$ cat src/rtl/manual_trigger_pkg.sv
// Shared types and defaults for the front-panel push-button conditioning blocks.
package manual_trigger_pkg;

    typedef enum logic [1:0] {
        ST_RELEASED     = 2'b00,
        ST_PRESS_WAIT   = 2'b01,
        ST_PRESSED      = 2'b10,
        ST_RELEASE_WAIT = 2'b11
    } dbnc_state_t;

    // 1 ms of stability at a 50 MHz Clock
    localparam int DBNC_STABLE_DEFAULT = 50000;

endpackage : manual_trigger_pkg

$ cat src/rtl/manual_trigger_debounce_if.sv
// Button-side signal bundle of the debouncer: raw input and enable in, clean level and strobes out.
interface manual_trigger_debounce_if;

    logic EN;
    logic Btn_raw;
    logic Btn_clean;
    logic Press_pulse;
    logic Release_pulse;

    modport master (
        output EN,
        output Btn_raw,
        input  Btn_clean,
        input  Press_pulse,
        input  Release_pulse
    );

    modport slave (
        input  EN,
        input  Btn_raw,
        output Btn_clean,
        output Press_pulse,
        output Release_pulse
    );

endinterface : manual_trigger_debounce_if

$ cat src/rtl/sync_2ff.sv
// Two-flop synchroniser for asynchronous front-panel inputs, with a synchronous clear.
module sync_2ff (
    input  logic clk,
    input  logic rst_n,
    input  logic clr,
    input  logic d,
    output logic q
);

    logic sync1_d;
    logic sync1_q;
    logic sync2_d;
    logic sync2_q;

    // Next values of both stages; clear flushes the pipeline to 0.
    always_comb begin
        sync1_d = 1'b0;
        sync2_d = 1'b0;
        if (clr) begin
            sync1_d = 1'b0;
            sync2_d = 1'b0;
        end else begin
            sync1_d = d;
            sync2_d = sync1_q;
        end
    end

    // Synchroniser stage registers.
    always_ff @(posedge clk or negedge rst_n) begin
        if (!rst_n) begin
            sync1_q <= 1'b0;
            sync2_q <= 1'b0;
        end else begin
            sync1_q <= sync1_d;
            sync2_q <= sync2_d;
        end
    end

    assign q = sync2_q;

endmodule : sync_2ff

$ cat src/rtl/manual_trigger_debounce.sv
// Push-button debouncer: synchronises Btn_raw, qualifies each level change over
// STABLE_CYCLES samples and emits a clean level plus press/release strobes.
module manual_trigger_debounce
    import manual_trigger_pkg::*;
#(
    parameter int STABLE_CYCLES = DBNC_STABLE_DEFAULT
) (
    input logic                      Clock,
    input logic                      Reset_n,
    manual_trigger_debounce_if.slave bus
);

    localparam int CNT_W = $clog2(STABLE_CYCLES + 1);
    localparam logic [CNT_W-1:0] LAST_CNT = CNT_W'(STABLE_CYCLES - 1);
    localparam logic [CNT_W-1:0] ZERO_CNT = {CNT_W{1'b0}};
    localparam logic [CNT_W-1:0] ONE_CNT  = CNT_W'(1);

    logic        sync2_s;
    dbnc_state_t state_d;
    dbnc_state_t state_q;
    logic [CNT_W-1:0] cnt_d;
    logic [CNT_W-1:0] cnt_q;
    logic        clean_d;
    logic        clean_q;
    logic        press_d;
    logic        press_q;
    logic        rel_d;
    logic        rel_q;

    sync_2ff u_sync (
        .clk   (Clock),
        .rst_n (Reset_n),
        .clr   (~bus.EN),
        .d     (bus.Btn_raw),
        .q     (sync2_s)
    );

    // Qualification FSM; EN low overrides everything and drops to RELEASED.
    always_comb begin
        state_d = state_q;
        cnt_d   = cnt_q;
        clean_d = clean_q;
        press_d = 1'b0;
        rel_d   = 1'b0;
        if (!bus.EN) begin
            state_d = ST_RELEASED;
            cnt_d   = ZERO_CNT;
            clean_d = 1'b0;
        end else begin
            case (state_q)
                ST_RELEASED: begin
                    cnt_d = ZERO_CNT;
                    if (sync2_s) begin
                        state_d = ST_PRESS_WAIT;
                    end else begin
                        state_d = ST_RELEASED;
                    end
                end
                ST_PRESS_WAIT: begin
                    if (!sync2_s) begin
                        state_d = ST_RELEASED;
                        cnt_d   = ZERO_CNT;
                    end else if (cnt_q == LAST_CNT) begin
                        state_d = ST_PRESSED;
                        cnt_d   = ZERO_CNT;
                        clean_d = 1'b1;
                        press_d = 1'b1;
                    end else begin
                        cnt_d = cnt_q + ONE_CNT;
                    end
                end
                ST_PRESSED: begin
                    cnt_d = ZERO_CNT;
                    if (!sync2_s) begin
                        state_d = ST_RELEASE_WAIT;
                    end else begin
                        state_d = ST_PRESSED;
                    end
                end
                ST_RELEASE_WAIT: begin
                    if (sync2_s) begin
                        state_d = ST_PRESSED;
                        cnt_d   = ZERO_CNT;
                    end else if (cnt_q == LAST_CNT) begin
                        state_d = ST_RELEASED;
                        cnt_d   = ZERO_CNT;
                        clean_d = 1'b0;
                        rel_d   = 1'b1;
                    end else begin
                        cnt_d = cnt_q + ONE_CNT;
                    end
                end
                default: begin
                    state_d = ST_RELEASED;
                    cnt_d   = ZERO_CNT;
                    clean_d = 1'b0;
                end
            endcase
        end
    end

    // State, counter and output registers.
    always_ff @(posedge Clock or negedge Reset_n) begin
        if (!Reset_n) begin
            state_q <= ST_RELEASED;
            cnt_q   <= ZERO_CNT;
            clean_q <= 1'b0;
            press_q <= 1'b0;
            rel_q   <= 1'b0;
        end else begin
            state_q <= state_d;
            cnt_q   <= cnt_d;
            clean_q <= clean_d;
            press_q <= press_d;
            rel_q   <= rel_d;
        end
    end

    assign bus.Btn_clean     = clean_q;
    assign bus.Press_pulse   = press_q;
    assign bus.Release_pulse = rel_q;

endmodule : manual_trigger_debounce

$ cat src/flat_wrapper.sv
// flat-port wrapper written by rule: the top's interface ports become plain ports
module manual_trigger_debounce_flat import manual_trigger_pkg::*;
#(
    parameter int STABLE_CYCLES = DBNC_STABLE_DEFAULT
)
  (Clock, Reset_n, bus_EN, bus_Btn_raw, bus_Btn_clean, bus_Press_pulse, bus_Release_pulse);
  manual_trigger_debounce_if bus_i ();
  input logic Clock;
  input logic Reset_n;
  input wire logic [$bits(bus_i.EN)-1:0] bus_EN;
  input wire logic [$bits(bus_i.Btn_raw)-1:0] bus_Btn_raw;
  output wire logic [$bits(bus_i.Btn_clean)-1:0] bus_Btn_clean;
  output wire logic [$bits(bus_i.Press_pulse)-1:0] bus_Press_pulse;
  output wire logic [$bits(bus_i.Release_pulse)-1:0] bus_Release_pulse;
  assign bus_i.EN = bus_EN;
  assign bus_i.Btn_raw = bus_Btn_raw;
  assign bus_Btn_clean = bus_i.Btn_clean;
  assign bus_Press_pulse = bus_i.Press_pulse;
  assign bus_Release_pulse = bus_i.Release_pulse;
  manual_trigger_debounce #(.STABLE_CYCLES(STABLE_CYCLES)) u_core (.Clock(Clock), .Reset_n(Reset_n), .bus(bus_i));
endmodule
$ cat config.mk
export PLATFORM = ihp-sg13g2
export DESIGN_NAME = manual_trigger_debounce_flat
export DESIGN_NICKNAME = d
export VERILOG_FILES = /design/src/rtl/manual_trigger_pkg.sv /design/src/rtl/manual_trigger_debounce_if.sv /design/src/rtl/sync_2ff.sv /design/src/rtl/manual_trigger_debounce.sv /design/src/flat_wrapper.sv
export SDC_FILE = /design/constraint.sdc
export NUM_CORES = 1
export LEC_CHECK = 0
export ABC_AREA = 1
export BUFFER_PORTS_ARGS = -buffer_cell sg13g2_buf_2
export CORE_MARGIN = 24
export CORE_UTILIZATION = 30
export CTS_CLUSTER_DIAMETER = 60
export DETAILED_ROUTE_END_ITERATION = 10
export PLACE_DENSITY = 0.5
export SLEW_MARGIN = 20
export SYNTH_ARGS = -nofsm -noshare
export SYNTH_HDL_FRONTEND = slang
export SYNTH_HIERARCHICAL = 1
export SYNTH_SLANG_ARGS = --single-unit
$ cat constraint.sdc
create_clock -name Clock -period 2.6 [get_ports Clock]
set_input_delay 0.52 -clock Clock [delete_from_list [all_inputs] [get_ports Clock]]
set_output_delay 0.52 -clock Clock [all_outputs]
set_load 0.005 [all_outputs]
==> impl_metrics.tcl, run 1 <==
set metrics [dict create \
    outcome "finished clean" \
    num_antenna_cells 0 \
    commonest_cells_after_routing_fill_and_taps_aside "dfrbpq_1 (23), nor2_1 (20), inv_1 (18)" \
    clock_skew_ns 0.00342 \
    worstPathArrival_ns 1.59 \
    drt.antenna.violating_nets 0 \
    core_area_um2 5950 \
    number_of_max_fanout_violations_in_the_final_report 0 \
    cts_sinks 23 \
    final_cell_area_um2 2040 \
    grt_pass1_vias 776 \
    grt_pass1_wl_mm 4.38 \
    post_cts_hold_buffer_count 0 \
    reg2reg_setup_slack_ns 1.09 \
    number_of_vias_after_detailed_routing 734 \
    post-route-util 0.343 \
    synthCells 113 \
    route.metal3.wl_mm 1.03 \
    finalHoldViolCount 0 \
    drt_first_pass_iters 4 \
    tightest_slew_ns 0.223 \
    multiInputGateArea_um2 644 \
    finalWorstPathRequiredPeriod_ns 1.51 \
    detail_route.wirelength.metal2_mm 1.55 \
    irDropWorstVdd_uv 1420 \
    wl_metal4_um 3 \
    synth_area_um2 1880 \
    startpoint_type "register" \
    tritoncts_clock_tree "done" \
    grt_setup_unrepaired "no" \
    most_common_library_cell_in_the_layout_ignoring_fill_and_taps "dfrbpq_1" \
    dr.first_iter.drc_count 27 \
    sequential_standard_cell_area_um2 1130 \
    path_clk_slew_ns 0.04 \
    post-cts-setup-buffer-count 0 \
    clock_tree.buffer_depth 2 \
    dp_hpwl_mm 1.95 \
    post-route-drc-count 0 \
    min-delay-path-class "register to register" \
    total_leakage_power_uw 0.248 \
    synth_warnings 5 \
    maxSlewViolCount 0 \
    power-per-cell-area_nw_per_um2 316 \
    netlist-cell-type-count 21 \
    gpl.final_weighted_congestion 0.457 \
    synthDominantCellAreaShare 0.600 \
    placed_cell_area_um2 1960 \
    flow.area_growth_from_synthesis_pct 8.60 \
    fmaxAchievable_mhz 661 \
    htree_levels 2 \
    synth.area.top_cells "dfrbpq_1 (60%), nor2_1 (7.7%), nor3_1 (6.8%)" \
    detail_route.wl_per_cell_um 20.0 \
    finalHoldWorstSlack_ns 0.257 \
    design.portCount 7 \
    slew_headroom 0.911 \
    critPathKind "register to register" \
    setup.worst_path.end_class "register" \
    globalRoute.totalOverflow 0 \
    fp-row-count 20 \
    required_time_reported_for_the_critical_path_endpoint_ns 2.67 \
    die-height_um 127 \
    detail_route.vias_per_cell 5.69 \
    io_buffers 6 \
    floorplan.initialDensity 0.316 \
    num-nets-final 134 \
    wl_mm 2.59 \
    chip_width_um 127 \
    grt_max_degree 9 \
    seq_area_frac_synth 0.600 \
    syn-num-nets 117 \
    min_period_over_period 0.582 \
    fin_setup_tns_ns 0 \
    cts-buffers-inserted 5 \
    well_tap_count 0 \
    insertion_delay_ns 0.19 \
    fillCellCount 393 \
    groute.usage.overall 0.0251 \
    setup_viol 0 \
    ys_seq_elements 23 \
    cts.repair.resized 0 \
    yosysTopAreaCell "dfrbpq_1" \
    clock-root-buffer "buf_4" \
    antenna_found_initial 0 \
    die_ar_um2 16200 \
    max_cap_viol_count 0 \
    layout-drive-gt1-share 0.171 \
    critical_path.max_fanout 5 \
    avgSynthCellArea_um2 16.6 \
]
==> critical path, stage by stage (launching register included) <==
cell and delay [ns]:
dfrbpq_1 0.21, nand2_2 0.08, nor3_2 0.18, nand4_1 0.22, nor3_2 0.17, nand3_1 0.17, nor3_2 0.17, nand2_2 0.08
nand2b_2 0.04, nor2b_2 0.09
==> synthesized netlist by cell type <==
master,count
a21oi_1,2
a22oi_1,1
and2_1,2
dfrbpq_1,23
inv_1,17
inv_2,2
nand2_1,7
nand2_2,2
nand2b_1,1
nand2b_2,1
nand3_1,3
nand3b_1,1
nand4_1,2
nor2_1,20
nor2_2,2
nor2b_1,2
nor2b_2,1
nor3_1,14
nor3_2,3
nor4_1,1
o21ai_1,6
==> worst paths after layout <==
check / start / end / cells past startpoint
worst max register to register: u_core/cnt_q[0]$_DFF_PN0_ / u_core/cnt_q[15]$_DFF_PN0_ / 9
max in group asynchronous: Reset_n / u_core/u_sync/sync1_q$_DFF_PN0_ / 3
worst max-delay path: u_core/cnt_q[0]$_DFF_PN0_ / u_core/cnt_q[15]$_DFF_PN0_ / 9
min in group asynchronous: Reset_n / u_core/cnt_q[9]$_DFF_PN0_ / 1
worst min register to register: u_core/u_sync/sync1_q$_DFF_PN0_ / u_core/u_sync/q$_DFF_PN0_ / 2
worst min-delay path: u_core/u_sync/sync1_q$_DFF_PN0_ / u_core/u_sync/q$_DFF_PN0_ / 2
==> layer usage <==
metal   vias to the layer above  GRT usage  share of wire
Metal2                      320     0.0631           0.60
Metal1                      412          -              -
Metal5                        -          0              0
Metal4                        0          0         0.0012
Metal3                        2     0.0399           0.40
==> state kept, by name (all words and copies together) (netlist names) <==
register                  flops
u_core/cnt_q                 16
u_core/state_q                2
u_core/bus.Btn_clean          1
u_core/bus.Press_pulse        1
u_core/bus.Release_pulse      1
u_core/u_sync/q               1
u_core/u_sync/sync1_q         1
==> through the flow <==
step / instances / total power (uW) / setup WS [ns]
finish: 129 / 644 / 1.09
global route: 129 / 667 / 0.885
CTS: 129 / 651 / 1.06
detailed placement: 123 / 504 / 1.04
global placement: 123 / 504 / 1.09
floorplan: 113 / 496 / 1.29
==> layout make-up <==
| class | count | area share |
|---|---|---|
| inverter | 19 | 0.0525 |
| timing repair buffer | 10 | 0.0409 |
| clock buffer | 5 | 0.0356 |
| sequential | 23 | 0.552 |
| clock inverter | 1 | 0.00267 |
| multi-input combinational | 71 | 0.316 |
==> where the power goes <==
| group | switching (uW) | internal (uW) |
|---|---|---|
| combinational | 9.81 | 4.31 |
| sequential | 1.97 | 482 |
| clock | 74.0 | 72.0 |
| total | 85.8 | 558 |
==> cells by family after synthesis <==
family | share of synthesized area
flip-flops | 0.600
buffers and inverters | 0.0570
AO/OA/AOI/OAI | 0.0444
AND/OR/NAND/NOR | 0.299
No activity file was read; power rests on OpenSTA's default activity.
==> inputs of run 2 (changes only) <==
Clock period 2.6 ns to 1.4 ns, I/O delays scaled along.
==> run 2 against run 1 <==
Register-to-register slack lost 0.96 ns. Via count grew 5.2%. Fmax up 19%. Non-clock buffer count grew 6. Core utilization increased by 0.91 points. Critical endpoint unchanged. Largest cell class unchanged.
==> impl_metrics.tcl, run 2 (synthesized netlist as in run 1, its figures left out) <==
set metrics [dict create \
    min_delay_worst_endpoint "u_core/u_sync/sync1_q$_DFF_PN0_" \
    io_buffers 6 \
    well_tap_count 0 \
    most_common_library_cell_in_the_layout_ignoring_fill_and_taps "dfrbpq_1" \
    wl_metal4_um 27 \
    path_clk_slew_ns 0.05 \
    crit_path_max_incr_delay_ns 0.20 \
    route.metal3.wl_mm 1.14 \
    power-per-cell-area_nw_per_um2 574 \
    grt_max_degree 9 \
    die_ar_um2 16200 \
    antenna_found_initial 0 \
    detail_route.wl_per_cell_um 19.9 \
    die-height_um 127 \
    startpoint_type "register" \
    total_leakage_power_uw 0.245 \
    max_cap_viol_count 0 \
    fin_setup_tns_ns 0 \
    fillCellCount 402 \
    wl_mm 2.69 \
    drt.antenna.violating_nets 0 \
    globalRoute.totalOverflow 0 \
    critical_path.reg2reg.startpoint "u_core/cnt_q[0]$_DFF_PN0_" \
    chip_width_um 127 \
    maxSlewViolCount 0 \
    layout-drive-gt1-share 0.185 \
    r2r-end "u_core/cnt_q[15]$_DFF_PN0_" \
    min_period_over_period 0.906 \
    flow.area_growth_from_synthesis_pct 11.5 \
    fp-row-count 20 \
    placed_cell_area_um2 2000 \
    htree_levels 2 \
    number_of_max_fanout_violations_in_the_final_report 0 \
    irDropWorstVdd_uv 2190 \
    fin_ws_ns 0.131 \
    cp_cell_sequence "nand2_2, nor3_2, nand4_1, nor3_2, nand3_1, nor3_2, nand2_2, nand2b_2, nor2b_2" \
    worstPathArrival_ns 1.35 \
    floorplan.initialDensity 0.316 \
    number_of_vias_after_detailed_routing 772 \
    critical_path.max_fanout 4 \
    tritoncts_clock_tree "done" \
    sequential_standard_cell_area_um2 1130 \
    num-nets-final 140 \
    commonest_cells_after_routing_fill_and_taps_aside "dfrbpq_1 (21), nor2_1 (20), inv_1 (18)" \
    cts-buffers-inserted 5 \
    largest_reg_flops 16 \
    groute.usage.overall 0.0257 \
    hold_path_startpoint "bus_Btn_raw" \
    drt_first_pass_iters 3 \
    dp_slack_ns 0.0804 \
    ff2ff_path_depth 9 \
    gpl.final_weighted_congestion 0.457 \
    detail_route.wirelength.metal2_mm 1.52 \
    post_cts_hold_buffer_count 0 \
    dr.first_iter.drc_count 32 \
    post-route-util 0.352 \
    grt_setup_unrepaired "yes" \
    design.portCount 7 \
    cts_sinks 23 \
    layout_top_registers "u_core/cnt_q: 16 flops, u_core/state_q: 2 flops" \
    insertion_delay_ns 0.20 \
    detail_route.vias_per_cell 5.72 \
    slew_headroom 0.912 \
    tightest_slew_ns 0.221 \
    clock_tree.buffer_depth 2 \
    required_time_reported_for_the_critical_path_endpoint_ns 1.48 \
    post-route-drc-count 0 \
    core_area_um2 5950 \
    whs_path_depth 3 \
    critical-path-slowest-cell "dfrbpq_2" \
    top_delay_family_on_crit_path "simple AND/OR/NAND/NOR gates" \
    dp_hpwl_mm 2.07 \
    min-delay-path-class "input port to register" \
    multiInputGateArea_um2 644 \
    clock_skew_ns 0.00526 \
    setup.worst_path.end_class "register" \
    reg2reg_setup_slack_ns 0.13 \
    worst_path_most_repeated_cell "nor3_2" \
    critPathKind "register to register" \
    grt_pass1_wl_mm 4.47 \
    finalHoldWorstSlack_ns 0.223 \
    setup_viol 0 \
    grt_pass1_vias 767 \
    max_flop_register "u_core/cnt_q" \
    finalHoldViolCount 0 \
    outcome "finished clean" \
    clock-root-buffer "buf_4" \
    num_antenna_cells 0 \
    finalWorstPathRequiredPeriod_ns 1.27 \
    final_cell_area_um2 2090 \
    fmaxAchievable_mhz 788 \
    cp.buffers_inverters 0 \
]
[run 2: cell count changes in the layout (fill, tap and decap cells not counted), sizes merged]
cell	change
buf	+6
[run 2: worst register-to-register path: cells and delay by family (launching register included)]
kind	cells	stage delay, ns
simple gates	9	0.95
flops	1	0.20
[run 2: how the worst max path moves through the flow]
stage                              startpoint                          to  slack, ns  cells past startpoint
finish              u_core/cnt_q[0]$_DFF_PN0_  u_core/cnt_q[15]$_DFF_PN0_       0.13                      9
floorplan           u_core/cnt_q[0]$_DFF_PN0_  u_core/cnt_q[15]$_DFF_PN0_       0.12                      9
global route        u_core/cnt_q[1]$_DFF_PN0_  u_core/cnt_q[15]$_DFF_PN0_      -0.02                      9
detailed placement                     bus_EN   u_core/cnt_q[9]$_DFF_PN0_       0.08                      8
CTS                 u_core/cnt_q[0]$_DFF_PN0_  u_core/cnt_q[15]$_DFF_PN0_       0.12                      9
global placement                       bus_EN   u_core/cnt_q[9]$_DFF_PN0_       0.09                      8
[run 2: what timing repair did]
item | 4_1_cts | 5_1_grt
endpoints found under the hold margin | 0 | 0
resized for setup | 0 | 2
setup buffers | 0 | 2
setup endpoints to repair | 0 | 2
[run 2: metal layers]
metal | vias up | global-route usage | share of wire
Metal3 | 8 | 0.0386 | 0.42
Metal1 | 428 | - | -
Metal2 | 336 | 0.0672 | 0.57
Metal5 | - | 0 | 0
Metal4 | 0 | 0.000585 | 0.010
[run 2: layout make-up]
class	count	share of cell area
Sequential cell	23	0.540
Multi-Input combinational cell	71	0.308
Timing Repair Buffer	16	0.0641
Inverter	19	0.0511
Clock buffer	5	0.0347
Clock inverter	1	0.00260
[run 2: report_power, final]
part / internal [uW] / switching [uW]
sequential: 895 / 3.78
clock: 134 / 142
combinational: 8.38 / 18.3
total: 1040 / 164
[run 2: stage by stage]
stage	std cells	power, uW
4_1_cts	133	1210
6_report	135	1200
2_1_floorplan	113	921
3_3_place_gp	127	936
5_1_grt	135	1240
3_5_place_dp	127	937
==> inputs of run 3 (changes only) <==
Settings changed: CELL_PAD_IN_SITES_DETAIL_PLACEMENT from default to 0, CELL_PAD_IN_SITES_GLOBAL_PLACEMENT from default to 1, CORE_ASPECT_RATIO from default to 1.25, PLACE_DENSITY 0.5 to 0.59.
==> run 3 against run 2 <==
Count of clock-buffer cells in the layout unchanged. Global-route usage up 0.19 points. Sequential cell count unchanged. Sequential power about the same. Routed wire length up 3.0%. Largest cell class unchanged. Largest power group unchanged. Highest routed layer unchanged.
==> impl_metrics.tcl, run 3 (synthesized netlist as in run 1, its figures left out) <==
set metrics [dict create \
    number_of_max_fanout_violations_in_the_final_report 0 \
    final_cells 135 \
    most_common_library_cell_in_the_layout_ignoring_fill_and_taps "dfrbpq_1" \
    gpl.final_weighted_congestion 0.458 \
    startpoint_type "register" \
    tightest_slew_ns 0.237 \
    top_layer "Metal4" \
    required_time_reported_for_the_critical_path_endpoint_ns 1.48 \
    critPathKind "register to register" \
    maxSlewViolCount 0 \
    setup.worst_path.end_class "register" \
    clock-root-buffer "buf_4" \
    grt_setup_unrepaired "no" \
    cts_sinks 23 \
    dpl.cell_count 128 \
    irDropWorstVdd_uv 3600 \
    dp_hpwl_mm 2.17 \
    crit_path_max_incr_delay_ns 0.20 \
    number_of_vias_after_detailed_routing 782 \
    wl_mm 2.77 \
    fp-row-count 22 \
    die-height_um 136 \
    well_tap_count 0 \
    grt_max_degree 9 \
    insertion_delay_ns 0.19 \
    setup_viol 0 \
    cts.repair.resized 0 \
    num-nets-final 140 \
    p_clk_frac 0.230 \
    critical_path.max_fanout 4 \
    fin_setup_tns_ns 0 \
    globalRoute.totalOverflow 0 \
    post-route-drc-count 0 \
    reg2reg_setup_slack_ns 0.17 \
    io_buffers 6 \
    cts-buffers-inserted 5 \
    seq_power_share 0.747 \
    floorplan.initialDensity 0.320 \
    hold_path_startpoint "bus_Btn_raw" \
    fin_ws_ns 0.172 \
    post-route-util 0.355 \
    power-per-cell-area_nw_per_um2 577 \
    cp.buffers_inverters 0 \
    clock_tree.buffer_depth 2 \
    route.metal3.wl_mm 1.16 \
    dr.first_iter.drc_count 45 \
    fmaxAchievable_mhz 814 \
    detail_route.vias_per_cell 5.79 \
    whs_path_depth 3 \
    top_delay_family_on_crit_path "simple AND/OR/NAND/NOR gates" \
    design.portCount 7 \
    outcome "finished clean" \
    core_area_um2 5870 \
    chip_width_um 119 \
    groute.usage.overall 0.0276 \
    share_comb_of_total_power 0.022 \
    largest_reg_flops 16 \
    grt_pass1_vias 801 \
    htree_levels 2 \
    drt_first_pass_iters 3 \
    r2r-end "u_core/cnt_q[15]$_DFF_PN0_" \
    dp_slack_ns 0.0851 \
    total_switching_power_uw 165 \
    finalWorstPathRequiredPeriod_ns 1.23 \
    min_period_over_period 0.877 \
    slew_headroom 0.906 \
    critical_path.reg2reg.startpoint "u_core/cnt_q[0]$_DFF_PN0_" \
    grt_pass1_wl_mm 4.73 \
    path_clk_slew_ns 0.05 \
    cp_cell_sequence "nand2_2, nor3_2, nand4_1, nor3_2, nand3_1, nor3_2, nand2_2, nand2b_2, nor2b_2" \
    min-delay-path-class "input port to register" \
    clock_skew_ns 0.00468 \
    total_leakage_power_uw 0.237 \
    drt.antenna.violating_nets 0 \
    antenna_found_initial 0 \
    ff2ff_path_depth 9 \
    internal_power_uw 1040 \
    max_flop_register "u_core/cnt_q" \
    finalHoldViolCount 0 \
    detail_route.wirelength.metal2_mm 1.60 \
    critical-path-slowest-cell "dfrbpq_1" \
    netSwitchingFraction 0.137 \
    flow.area_growth_from_synthesis_pct 11.0 \
    layout_top_registers "u_core/cnt_q: 16 flops, u_core/state_q: 2 flops" \
    max_cap_viol_count 0 \
    commonest_cells_after_routing_fill_and_taps_aside "dfrbpq_1 (23), nor2_1 (20), inv_1 (18)" \
    final_cell_area_um2 2080 \
    placed_cell_area_um2 2000 \
    worstPathArrival_ns 1.31 \
    die_ar_um2 16200 \
    detail_route.wl_per_cell_um 20.5 \
    wl_metal4_um 16 \
    layout-drive-gt1-share 0.170 \
    worst_path_most_repeated_cell "nor3_2" \
    num_antenna_cells 0 \
    tritoncts_clock_tree "done" \
    min_delay_worst_endpoint "u_core/u_sync/sync1_q$_DFF_PN0_" \
]
[run 3: changes by cell type in the layout (fill, tap and decap cells not counted)]
cell	before	now
buf_4	6	5
dfrbpq_1	21	23
buf_2	6	7
dfrbpq_2	2	0
[run 3: metrics by stage]
step,hold slack [ns],total power [uW]
after global placement,0.249,938
after detailed placement,0.250,938
after global routing,0.209,1240
final,0.223,1200
after CTS,0.216,1210
after floorplan,0.240,921
[run 3: area by class of cell]
| class | instances | area [um^2] |
|---|---|---|
| clock buffers | 5 | 72.6 |
| clock inverters | 1 | 5.44 |
| fillers | 404 | 3780 |
| inverters | 19 | 107 |
| multi-input cells | 71 | 644 |
| flip-flops and latches | 23 | 1130 |
| repair buffers | 16 | 129 |
[run 3: timing repair]
item	in CTS	in global routing
endpoints found under the setup margin	0	2
setup buffers	0	1
hold buffers	0	0
[run 3: power by group through the flow]
stage | clock (uW) | sequential, uW | combinational (uW)
detailed placement | 0 | 910 | 28.0
finish | 277 | 898 | 26.8
CTS | 287 | 898 | 28.0
floorplan | 0 | 910 | 10.6
global placement | 0 | 910 | 27.6
global route | 312 | 898 | 30.9
[run 3: worst max path at each step]
stage                               from                            end  slack [ns]  cells after the start
5_1_grt        u_core/cnt_q[0]$_DFF_PN0_     u_core/cnt_q[13]$_DFF_PN0_       0.008                      9
4_1_cts        u_core/cnt_q[0]$_DFF_PN0_     u_core/cnt_q[15]$_DFF_PN0_        0.13                      9
2_1_floorplan  u_core/cnt_q[0]$_DFF_PN0_     u_core/cnt_q[15]$_DFF_PN0_        0.12                      9
3_3_place_gp                      bus_EN      u_core/cnt_q[7]$_DFF_PN0_        0.06                      8
6_report       u_core/cnt_q[0]$_DFF_PN0_     u_core/cnt_q[15]$_DFF_PN0_        0.17                      9
3_5_place_dp                      bus_EN  u_core/state_q[1]$_DFFE_PN0P_        0.09                      9
[run 3: worst min-delay path, delay by kind of cell]
family | cells | cell delay, ns
buf+inv | 2 | 0.09
simple gates | 1 | 0.02
[run 3: metal layers]
| layer | vias up | GRT usage |
|---|---|---|
| Metal1 | 433 | - |
| Metal2 | 343 | 0.0735 |
| Metal3 | 6 | 0.0413 |
| Metal4 | 0 | 0 |
| Metal5 | - | 0 |
